`src/rtl/rand_matrix_filler.sv`:
```
// Drives the LFSR random-number core and streams a rows x cols matrix of signed
// elements, row-major, into matrix storage over a valid/ready write port.
module rand_matrix_filler #(
  parameter int MAX_DIM      = 5,
  parameter int DIM_W        = 3,
  parameter int DATA_W       = 8,
  parameter int PRIME_CYCLES = 3
) (
  input  logic              clk,
  input  logic              rst_n,
  input  logic              start,
  input  logic              abort,
  input  logic [DIM_W-1:0]  cfg_rows,
  input  logic [DIM_W-1:0]  cfg_cols,
  input  logic [DATA_W-1:0] cfg_min,
  input  logic [DATA_W-1:0] cfg_max,
  output logic              rng_en,
  output logic [DATA_W-1:0] rng_min,
  output logic [DATA_W-1:0] rng_max,
  input  logic [DATA_W-1:0] rng_val,
  output logic              wr_valid,
  input  logic              wr_ready,
  output logic [DIM_W-1:0]  wr_row,
  output logic [DIM_W-1:0]  wr_col,
  output logic [DATA_W-1:0] wr_data,
  output logic              busy,
  output logic              done,
  output logic              cfg_err,
  output logic              range_err
);

  localparam int PCW = (PRIME_CYCLES > 1) ? $clog2(PRIME_CYCLES) : 1;

  typedef enum logic [2:0] {
    S_IDLE   = 3'd0,
    S_SETTLE = 3'd1,
    S_PRIME  = 3'd2,
    S_FILL   = 3'd3,
    S_DONE   = 3'd4
  } state_t;

  state_t            state_q, state_d;
  logic [DIM_W-1:0]  rows_q, rows_d, cols_q, cols_d;
  logic [DIM_W-1:0]  row_q, row_d, col_q, col_d;
  logic [DATA_W-1:0] min_q, min_d, max_q, max_d;
  logic [PCW-1:0]    prime_cnt_q, prime_cnt_d;
  logic              cfg_err_q, cfg_err_d;
  logic              range_err_q, range_err_d;

  logic cfg_ok_s, accept_s, reject_s, hs_s;
  logic last_col_s, last_row_s, prime_last_s, out_of_range_s;

  assign cfg_ok_s = (cfg_rows >= DIM_W'(1)) && (cfg_rows <= DIM_W'(MAX_DIM)) &&
                    (cfg_cols >= DIM_W'(1)) && (cfg_cols <= DIM_W'(MAX_DIM)) &&
                    !($signed(cfg_min) > $signed(cfg_max));
  // abort outranks start even in IDLE, so neither accept nor reject fires with it
  assign accept_s       = (state_q == S_IDLE) && start && !abort && cfg_ok_s;
  assign reject_s       = (state_q == S_IDLE) && start && !abort && !cfg_ok_s;
  assign hs_s           = wr_valid && wr_ready;
  assign last_col_s     = (col_q == (cols_q - DIM_W'(1)));
  assign last_row_s     = (row_q == (rows_q - DIM_W'(1)));
  assign prime_last_s   = (prime_cnt_q == PCW'(PRIME_CYCLES - 1));
  assign out_of_range_s = ($signed(wr_data) < $signed(min_q)) ||
                          ($signed(wr_data) > $signed(max_q));

  // FSM state register
  always_ff @(posedge clk or negedge rst_n) begin
    if (!rst_n) begin
      state_q <= S_IDLE;
    end else begin
      state_q <= state_d;
    end
  end

  // FSM next-state logic
  always_comb begin
    state_d = state_q;
    if (abort) begin
      state_d = S_IDLE;
    end else begin
      case (state_q)
        S_IDLE:   state_d = accept_s ? S_SETTLE : S_IDLE;
        S_SETTLE: state_d = S_PRIME;
        S_PRIME:  state_d = prime_last_s ? S_FILL : S_PRIME;
        S_FILL:   state_d = (hs_s && last_row_s && last_col_s) ? S_DONE : S_FILL;
        S_DONE:   state_d = S_IDLE;
        default:  state_d = S_IDLE;
      endcase
    end
  end

  // FSM outputs; during FILL the RNG only advances when storage takes the element
  always_comb begin
    rng_en   = 1'b0;
    wr_valid = 1'b0;
    busy     = 1'b1;
    done     = 1'b0;
    case (state_q)
      S_IDLE:   busy = 1'b0;
      S_SETTLE: rng_en = 1'b0;
      S_PRIME:  rng_en = 1'b1;
      S_FILL: begin
        wr_valid = 1'b1;
        rng_en   = wr_ready;
      end
      S_DONE:   done = 1'b1;
      default:  busy = 1'b0;
    endcase
  end

  // Datapath next-state: config latches, prime counter, index counters, error flags
  always_comb begin
    rows_d      = rows_q;
    cols_d      = cols_q;
    min_d       = min_q;
    max_d       = max_q;
    range_err_d = range_err_q;
    cfg_err_d   = reject_s;
    prime_cnt_d = {PCW{1'b0}};
    row_d       = row_q;
    col_d       = col_q;

    if (accept_s) begin
      rows_d      = cfg_rows;
      cols_d      = cfg_cols;
      min_d       = cfg_min;
      max_d       = cfg_max;
      range_err_d = 1'b0;
    end else if (hs_s && out_of_range_s) begin
      range_err_d = 1'b1;
    end else begin
      range_err_d = range_err_q;
    end

    if ((state_q == S_PRIME) && !abort) begin
      prime_cnt_d = prime_cnt_q + PCW'(1);
    end else begin
      prime_cnt_d = {PCW{1'b0}};
    end

    if (abort || (state_q != S_FILL)) begin
      row_d = {DIM_W{1'b0}};
      col_d = {DIM_W{1'b0}};
    end else if (hs_s) begin
      if (last_col_s) begin
        col_d = {DIM_W{1'b0}};
        row_d = last_row_s ? {DIM_W{1'b0}} : (row_q + DIM_W'(1));
      end else begin
        col_d = col_q + DIM_W'(1);
      end
    end else begin
      row_d = row_q;
      col_d = col_q;
    end
  end

  // Datapath registers
  always_ff @(posedge clk or negedge rst_n) begin
    if (!rst_n) begin
      rows_q      <= {DIM_W{1'b0}};
      cols_q      <= {DIM_W{1'b0}};
      min_q       <= {DATA_W{1'b0}};
      max_q       <= {DATA_W{1'b0}};
      row_q       <= {DIM_W{1'b0}};
      col_q       <= {DIM_W{1'b0}};
      prime_cnt_q <= {PCW{1'b0}};
      cfg_err_q   <= 1'b0;
      range_err_q <= 1'b0;
    end else begin
      rows_q      <= rows_d;
      cols_q      <= cols_d;
      min_q       <= min_d;
      max_q       <= max_d;
      row_q       <= row_d;
      col_q       <= col_d;
      prime_cnt_q <= prime_cnt_d;
      cfg_err_q   <= cfg_err_d;
      range_err_q <= range_err_d;
    end
  end

  assign rng_min   = min_q;
  assign rng_max   = max_q;
  assign wr_data   = rng_val;
  assign wr_row    = row_q;
  assign wr_col    = col_q;
  assign cfg_err   = cfg_err_q;
  assign range_err = range_err_q;

endmodule

```
`config.mk`:
```
export PLATFORM = asap7
export DESIGN_NAME = rand_matrix_filler
export DESIGN_NICKNAME = d
export VERILOG_FILES = /design/src/rtl/rand_matrix_filler.sv
export SDC_FILE = /design/constraint.sdc
export NUM_CORES = 1
export LEC_CHECK = 0
export ABC_CLOCK_PERIOD_IN_PS = 380
export BUFFER_PORTS_ARGS = -buffer_cell BUFx3_ASAP7_75t_R
export CAP_MARGIN = 40
export CORE_MARGIN = 1
export CORE_UTILIZATION = 50
export CORNER = TC
export DETAILED_ROUTE_END_ITERATION = 8
export PLACE_DENSITY = 0.82
export SLEW_MARGIN = 5
export SYNTH_ARGS = -nofsm -noshare
export SYNTH_HDL_FRONTEND = slang
export SYNTH_SLANG_ARGS = --single-unit
```
`constraint.sdc`:
```
# times in ps, capacitances in fF
create_clock -name clk -period 380 [get_ports clk]
set_input_delay 76 -clock clk [delete_from_list [all_inputs] [get_ports clk]]
set_output_delay 76 -clock clk [all_outputs]
set_load 0.5 [all_outputs]
```
==> results of run 1 <==
[sequential cells by signal, summed over array words and instances, names as in the netlist]
register / count
cols_q: 3
state_q: 3
range_err: 1
rng_max: 8
rng_min: 8
rows_q: 3
wr_row: 3
cfg_err: 1
prime_cnt_q: 2
wr_col: 3
[worst max path at each step]
| stage | startpoint | endpoint | cells past startpoint |
|---|---|---|---|
| 4_1_cts | rng_max[3]$_DFFE_PN0P_ | range_err$_DFFE_PN0P_ | 7 |
| 3_3_place_gp | cfg_min[3] | cfg_err$_DFF_PN0_ | 8 |
| 3_5_place_dp | cfg_min[3] | cfg_err$_DFF_PN0_ | 8 |
| 5_1_grt | rng_max[3]$_DFFE_PN0P_ | range_err$_DFFE_PN0P_ | 7 |
| 2_1_floorplan | cfg_min[3] | rng_max[0]$_DFFE_PN0P_ | 7 |
| 6_report | rng_max[4]$_DFFE_PN0P_ | range_err$_DFFE_PN0P_ | 7 |
[worst max-delay path, delay by kind of cell (launching register included)]
kind / cells / cell delay (ps)
compound gates: 2 / 70
xor+xnor: 1 / 31
fa+ha+maj: 2 / 57
flops: 1 / 77
simple gates: 2 / 83
[per-stage QoR]
| stage | utilization, % | instances |
|---|---|---|
| global placement | 63.95 | 411 |
| CTS | 65.07 | 419 |
| detailed placement | 63.95 | 411 |
| floorplan | - | 293 |
| finish | 65.07 | 419 |
| global route | 65.07 | 419 |
[final cells by class]
type | count | area, µm² | share of cell area (%)
Multi-Input combinational cell | 158 | 17.29 | 39.97
Sequential cell | 35 | 13.27 | 30.67
Timing Repair Buffer | 74 | 6.532 | 15.10
Inverter | 49 | 2.143 | 4.954
Tap cell | 60 | 1.750 | 4.044
Tie cell | 35 | 1.531 | 3.539
Clock buffer | 6 | 0.5686 | 1.314
Clock inverter | 2 | 0.1750 | 0.4044
[routing by layer]
layer	up-vias	track usage, %	routed length [µm]
M7	-	0	0
M5	0	3.169	39
M2	1410	16.74	227
M1	1008	-	-
M4	47	2.845	81
M3	183	18.30	355
M6	0	0	0
[Yosys cell counts, types with 2 or more instances]
cell and n:
AND2x2 13, AND3x1 23, AND4x1 4, AND5x1 3, AO21x1 29, AO32x1 4
AOI21x1 2, BUFx2 14, BUFx3 2, DFFASRHQNx1 35, INVx1 49, MAJx2 8
MAJx3 3, NAND2x1 10, NOR2x1 7, NOR3x1 2, OA211x2 6, OA21x2 5
OR2x2 3, OR3x1 4, XNOR2x1 3, XNOR2x2 15, XOR2x2 6
[where the power goes]
part	internal, µW	total (µW)	switching [µW]	leakage [µW]
clock	26.9	66.5	39.6	0.000853
sequential	110	128	17.9	0.00556
combinational	93.2	155	61.8	0.0259
total	230	349	119	0.0323
[logic make-up after synthesis]
| family | Yosys count | synth area share [%] |
|---|---|---|
| AO/OA/AOI/OAI | 52 | 15.81 |
| adder cells (fa/ha/maj) | 11 | 4.381 |
| buffers and inverters | 65 | 9.837 |
| other | 1 | 0.1289 |
| flip-flops | 35 | 39.09 |
| XOR/XNOR | 24 | 11.47 |
| AND/OR/NAND/NOR | 71 | 19.29 |
==> results.yml, run 1 <==
status:
  status: "completed"
yosys:
  ys_top_cells_by_area: "DFFASRHQNx1 (39%), AO21x1 (7.5%), XNOR2x2 (7.1%)"
  synth_top_area_cell: "DFFASRHQNx1"
  yosysUniqueCellTypes: 32
  avgSynthCellArea_um2: 0.1311
  ys_ff_latch: 35
  yosysSeqAreaShare_pct: 39.09
  synthFlopType: "DFFASRHQNx1"
  yosysWarningCount: 1
  syn_area_um2: 33.94
  synth_top_area_share_pct: 39.09
  async_flop_share_pct: 100.0
  syn_inst: 259
sta:
  finalMaxSlewViolations: 0
  rsz0062_at_grt: "false"
  clock_skew_ps: 5.152
  setup_viol: 0
  post-route-period-util_pct: 84.90
  hold_viol_final: 0
  post-route-min-period_ps: 322.6
  fin_ws_ps: 57.38
  setup_tns_ps: 0
  tightest_slew_ps: 103.7
  fmax_ghz: 3.100
  fin_hold_ws_ps: 23.58
  slew_headroom_pct: 67.58
route:
  drt-pass1-iter-count: 3
  wl_um: 703
  num_vias: 2648
  final_antenna_net_count: 0
  routedWlPerCell_um: 1.678
  drtIter0Drc: 42
  drc: 0
  avgViaCountPerCell: 6.320
flow_run:
  maxCapViolCount: 0
cells_and_area:
  nNetsFinal: 393
  drive_gt1_share_pct: 39.83
  area_growth_syn_to_layout_pct: 27.45
  design_area_um2: 43.26
  layout_common_cells: "BUFx3 (73), INVx1 (49), DFFASRHQNx1 (35), TIEHIx1 (35), AO21x1 (29)"
  final_common_cell: "BUFx3"
  n_antenna_cell: 0
  n_fill_cell: 364
power:
  p_per_area_nw_per_um2: 8079
  ir_drop_mv: 2.080
  totalPowerFinal_uw: 349.5
  leakage_uw: 0.03234
clock_network:
  clk_path_buf_depth: 2
  cts_setup_buffers: 0
  cts.hold.buffers_added: 0
  clk_latency_ps: 54
  cts_resized: 0
  clockRootBuffer: "BUFx2"
  clock_sinks: 35
  cts_buffers: 5
  clkSlewWorstSetupHoldPaths_ps: 36
  cts_tree: "done"
  htreeDepth: 2
die:
  rows: 30
  die_h_um: 10.24
  dieWidth_um: 10.24
  die_area_um2: 104.8
  start_util_pct: 51.05
  io_pins: 71
  core_um2: 66.48
critical_path:
  path_cells: "XNOR2x1 -> OR5x1 -> MAJx2 -> MAJx2 -> OA211x2 -> OR3x1 -> AO32x1"
  critPathRequiredTime_ps: 430
  rrSetupSlack_ps: 57
  worstSetupStartpointType: "flop"
  path_max_fanout: 3
  cpMostUsedCell: "MAJx2"
  critPathMaxStageDelay_ps: 77
  crit_slowest_cell: "DFFASRHQNx1"
  rr_startpoint: "rng_max[4]$_DFFE_PN0P_"
  critPathKind: "reg2reg"
  r2r_cells: 7
  timing.rr.end: "range_err$_DFFE_PN0P_"
  worstPathArrival_ps: 372
  cp-end-kind: "flop"
placed_design:
  place_area_um2: 42.52
  place.port_buffers: 70
  dp_hpwl_um: 572.5
  gp_congestion: 0.5094
  place_ws_ps: 31.59
min_path:
  holdCritStartpoint: "abort"
  hold_depth: 2
  hp-class: "in2reg"
  min_to: "state_q[0]$_DFF_PN0_"
global_route:
  grt_max_degree: 36
  grt_pass1_vias: 2573
  grt_pass1_wl_um: 1108
  grt_overflow: 0
  gr-usage-all-layers_pct: 8.448
No activity file was read; power rests on OpenSTA's default activity.
==> run 2, diff against run 1 <==
Settings changed: ABC_CLOCK_PERIOD_IN_PS 380 to 320.
Clock period 380 ps to 320 ps, I/O delays scaled along.
==> run 2 against run 1 <==
Largest power group unchanged. Clock skew is 0.38 ps higher. Global-route usage is 0.21 points higher. Critical endpoint unchanged. Cell count is 3.6% higher. Non-clock buffer count is 15 higher. Combinational power is 26% higher. Register-to-register slack worse by 54 ps. Sequential share of layout area is 0.99 points lower. Via count is 2.8% higher. Core utilization is 2.2 points higher. Die area stayed put. Highest routed layer unchanged. Maximum frequency is 2.0% higher.
==> results.yml, run 2 (same netlist as run 1, synthesis figures left out) <==
status:
  status: "completed"
power:
  ir_drop_mv: 2.752
  netSwitchingFraction_pct: 32.57
  combinationalPowerShare_pct: 45.3
  p_clk_share_pct: 19.7
  seqPwrFrac_pct: 35.0
  p_per_area_nw_per_um2: 9672
  leakage_uw: 0.03445
  internal_power_uw: 291.5
  switchingPower_uw: 140.8
critical_path:
  cpMostUsedCell: "MAJx2"
  worstSetupStartpointType: "flop"
  cp-end-kind: "flop"
  critPathMaxStageDelay_ps: 72
  worstPathArrival_ps: 367
  crit_slowest_cell: "DFFASRHQNx1"
  critPathKind: "reg2reg"
  path_max_fanout: 2
  critPathRequiredTime_ps: 370
  path_cells: "XNOR2x1 -> OR5x1 -> MAJx2 -> MAJx2 -> OA211x2 -> OR3x1 -> AO32x1"
sta:
  post-route-period-util_pct: 98.84
  tightest_slew_ps: 105.8
  post-route-min-period_ps: 316.3
  fmax_ghz: 3.162
  fin_hold_ws_ps: 13.47
  setup_tns_ps: 0
  rsz0062_at_grt: "false"
  finalMaxSlewViolations: 0
  slew_headroom_pct: 66.94
  setup_viol: 0
  clock_skew_ps: 5.536
  fin_ws_ps: 3.716
  hold_viol_final: 0
cells_and_area:
  layout_common_cells: "BUFx3 (87), INVx1 (49), DFFASRHQNx1 (35), TIEHIx1 (35), AO21x1 (29)"
  final_common_cell: "BUFx3"
  fin_util_pct: 67.24
  area_growth_syn_to_layout_pct: 31.70
  drive_gt1_share_pct: 42.25
  nNetsFinal: 408
  n_antenna_cell: 0
  n_fill_cell: 340
  design_area_um2: 44.70
global_route:
  gr-usage-all-layers_pct: 8.659
  grt_max_degree: 36
  grt_overflow: 0
  grt_pass1_vias: 2570
  grt_pass1_wl_um: 1147
route:
  final_antenna_net_count: 0
  drc: 0
  routed-wl-m3_um: 333
  wl_um: 713
  drtIter0Drc: 100
  m2_length_um: 248
  drt-pass1-iter-count: 4
  num_vias: 2721
  avgViaCountPerCell: 6.270
  routedWlPerCell_um: 1.643
  wl_m4_um: 85
die:
  die_h_um: 10.24
  core_um2: 66.48
  die_area_um2: 104.8
  rows: 30
  start_util_pct: 51.05
  dieWidth_um: 10.24
  io_pins: 71
clock_network:
  cts_tree: "done"
  clk_path_buf_depth: 2
  htreeDepth: 2
  cts_buffers: 5
  clock_sinks: 35
  clkSlewWorstSetupHoldPaths_ps: 34
  clockRootBuffer: "BUFx2"
  cts.hold.buffers_added: 0
  clk_latency_ps: 53
placed_design:
  place_area_um2: 43.71
  place.port_buffers: 70
  dp_hpwl_um: 580.6
  gp_congestion: 0.5672
  place_ws_ps: -8.324
flow_run:
  maxCapViolCount: 0
min_path:
  hp-class: "in2reg"
## run 2: cell count changes in the layout (fill, tap and decap cells not counted), sizes merged
cell	delta
BUF	+16
INV	-1
## run 2: cell type report
cell class	count	area (µm²)	area share, %
repair buffers	89	7.902	17.68
flip-flops and latches	35	13.27	29.68
clock buffers	7	0.7436	1.663
clock inverters	1	0.07290	0.1631
tie cells	35	1.531	3.425
inverters	49	2.143	4.795
well taps	60	1.750	3.914
multi-input cells	158	17.29	38.68
## run 2: path summary, 6_finish.rpt
kind                                                from  depth (start not counted)                  endpoint  slack [ps]
worst max-delay path              rng_max[4]$_DFFE_PN0P_                          7     range_err$_DFFE_PN0P_           4
min in group asynchronous                          rst_n                          1     wr_row[2]$_DFFE_PN0P_          16
max in group asynchronous                          rst_n                          1    rng_min[1]$_DFFE_PN0P_         271
worst max register to register    rng_max[4]$_DFFE_PN0P_                          7     range_err$_DFFE_PN0P_           4
worst min-delay path                               abort                          2      state_q[0]$_DFF_PN0_          13
worst min register to register  prime_cnt_q[0]$_DFF_PN0_                          1  prime_cnt_q[0]$_DFF_PN0_          69
## run 2: layer usage
metal	global-route usage, %	up-vias	part of all wire [%]
M1	-	1036	-
M2	18.95	1431	35
M3	17.10	204	47
M4	3.005	50	12
M5	3.378	0	6.3
M6	0	0	0
M7	0	-	0
## run 2: critical path, delay by kind of cell (launching register included)
family                   cells  cell delay [ps]
flip-flops                   1               72
AO/OA/AOI/OAI                2               69
adder cells (fa/ha/maj)      2               59
XOR/XNOR                     1               29
AND/OR/NAND/NOR              2               83
## run 2: power groups by stage
stage	clock [µW]	combinational, µW	sequential (µW)
after floorplan	0	127	153
after global placement	0	190	155
after detailed placement	0	192	155
after CTS	86.5	195	151
after global routing	89.3	204	153
final	85.1	196	151
## run 2: timing repair
action / 4_1_cts / 5_1_grt
gates resized for setup: 0 / 0
pin swaps: 0 / 1
gates cloned: 0 / 0
setup buffers: 1 / 1
setup endpoints to repair: 1 / 1
## run 2: through the flow
step	total power (µW)	std cells
2_1_floorplan	280.2	293
3_3_place_gp	344.9	424
3_5_place_dp	347.3	424
4_1_cts	432.7	433
5_1_grt	446.9	434
6_report	432.3	434
==> run 3, diff against run 2 <==
Settings changed: BUFFER_PORTS_ARGS -buffer_cell BUFx3_ASAP7_75t_R to default, DONT_BUFFER_PORTS from default to 1, PLACE_DENSITY 0.82 to 0.73.
==> run 3 against run 2 <==
Routed wire length decreased by 5.9%. Clock skew is 0.32 ps lower. Flip-flop and latch count unchanged. Critical endpoint unchanged. Sequential power about the same. Combinational power fell by 24%. Global-route usage shrank 0.47 points. Power shrank 11%. Cell count fell by 18%. Clock power barely moved. Largest cell class unchanged. Worst hold slack lost 2.8 ps. Setup slack improved by 5.1 ps.
==> results.yml, run 3 (same netlist as run 1, synthesis figures left out) <==
status:
  status: "completed"
cells_and_area:
  final_common_cell: "INVx1"
  layout_common_cells: "INVx1 (49), DFFASRHQNx1 (35), TIEHIx1 (35), AO21x1 (29), AND3x1 (23)"
  drive_gt1_share_pct: 27.27
  nNetsFinal: 331
  n_antenna_cell: 0
  area_growth_syn_to_layout_pct: 11.77
global_route:
  grt_max_degree: 36
  grt_use_m4_pct: 4.087
  gr-usage-all-layers_pct: 8.193
  gr-usage-m2_pct: 16.63
  grt_pass1_wl_um: 1051
  grt_pass1_vias: 2249
  grt_use_m3_pct: 15.62
  grt.busiest_layer: "M2"
  grt_overflow: 0
placed_design:
  gp_congestion: 0.5288
  place.port_buffers: 0
  dp_hpwl_um: 538.4
route:
  drc: 0
  wl_um: 671
  drtIter0Drc: 77
  num_vias: 2342
  final_antenna_net_count: 0
  routedWlPerCell_um: 1.880
  drt-pass1-iter-count: 4
  avgViaCountPerCell: 6.560
sta:
  tightest_slew_ps: 149.3
  slew_headroom_pct: 53.35
  finalMaxSlewViolations: 0
  setup_tns_ps: 0
  hold_viol_final: 0
  post-route-period-util_pct: 97.25
  clock_skew_ps: 5.213
  fmax_ghz: 3.213
  fin_hold_ws_ps: 10.70
  post-route-min-period_ps: 311.2
  setup_viol: 0
  rsz0062_at_grt: "false"
die:
  die_h_um: 10.24
  start_util_pct: 51.05
  dieWidth_um: 10.24
  io_pins: 71
  core_um2: 66.48
  rows: 30
  die_area_um2: 104.8
clock_network:
  cts.hold.buffers_added: 2
  cts_setup_buffers: 0
  cts_resized: 0
  clk_latency_ps: 53
  cts_tree: "done"
  clk_path_buf_depth: 2
  clockRootBuffer: "BUFx2"
  clkSlewWorstSetupHoldPaths_ps: 34
  cts_buffers: 5
  htreeDepth: 2
  clock_sinks: 35
critical_path:
  crit_buf_inv: 0
  critPathKind: "reg2reg"
  cpMostUsedCell: "MAJx2"
  path_max_fanout: 2
  crit_slowest_cell: "DFFASRHQNx1"
  path_cells: "XNOR2x1 -> OR5x1 -> MAJx2 -> MAJx2 -> OA211x2 -> OR3x1 -> AO32x1"
  critPathRequiredTime_ps: 373
  worstSetupStartpointType: "flop"
  worstPathArrival_ps: 364
  critPathLaunch: "rng_max[3]$_DFFE_PN0P_"
  cp-end-kind: "flop"
  critPathMaxStageDelay_ps: 73
  rr_startpoint: "rng_max[3]$_DFFE_PN0P_"
  crit_family: "simple AND/OR/NAND/NOR gates"
min_path:
  holdCritStartpoint: "start"
  hp-class: "in2reg"
power:
  ir_drop_mv: 2.051
  leakage_uw: 0.02508
  totalPowerFinal_uw: 383.5
  p_per_area_nw_per_um2: 10110
flow_run:
  maxCapViolCount: 0
[run 3: power by group]
part           internal, µW  switching (µW)
registers               131            20.1
clock network          40.6            44.4
logic                  85.7            61.8
[run 3: area by class of cell]
cell class	instances	area, µm²
timing repair buffer	12	1.137
tie	35	1.531
fill	377	28.55
sequential	35	13.27
multi-input combinational	158	17.29
clock buffer	7	0.7436
tap	60	1.750
inverter	49	2.143
clock inverter	1	0.07290
[run 3: path summary, 6_finish.rpt]
kind	to	slack, ps	depth (start not counted)
max in group asynchronous	rng_min[1]$_DFFE_PN0P_	253	1
hold / removal	cfg_err$_DFF_PN0_	11	1
hold reg to reg	prime_cnt_q[0]$_DFF_PN0_	69	1
min in group asynchronous	wr_row[1]$_DFFE_PN0P_	32	1
setup reg to reg	range_err$_DFFE_PN0P_	9	7
setup / recovery	range_err$_DFFE_PN0P_	9	7
[run 3: layer usage]
layer  part of all wire [%]  wire length [µm]  vias up
M7                        0                 0        -
M6                        0                 0        0
M1                        -                 -      882
M5                      8.9                60        0
M4                       14                94       55
M2                       32               218     1236
M3                       44               298      169
[run 3: metrics by stage]
step	area, µm²	util (%)	std cells	setup WS (ps)
finish	37.94	57.06	357	8.785
global route	37.94	57.06	357	2.887
CTS	37.94	57.06	357	8.206
detailed placement	36.97	55.61	347	10.34
global placement	36.97	55.61	347	16.06
floorplan	35.43	-	293	17.24
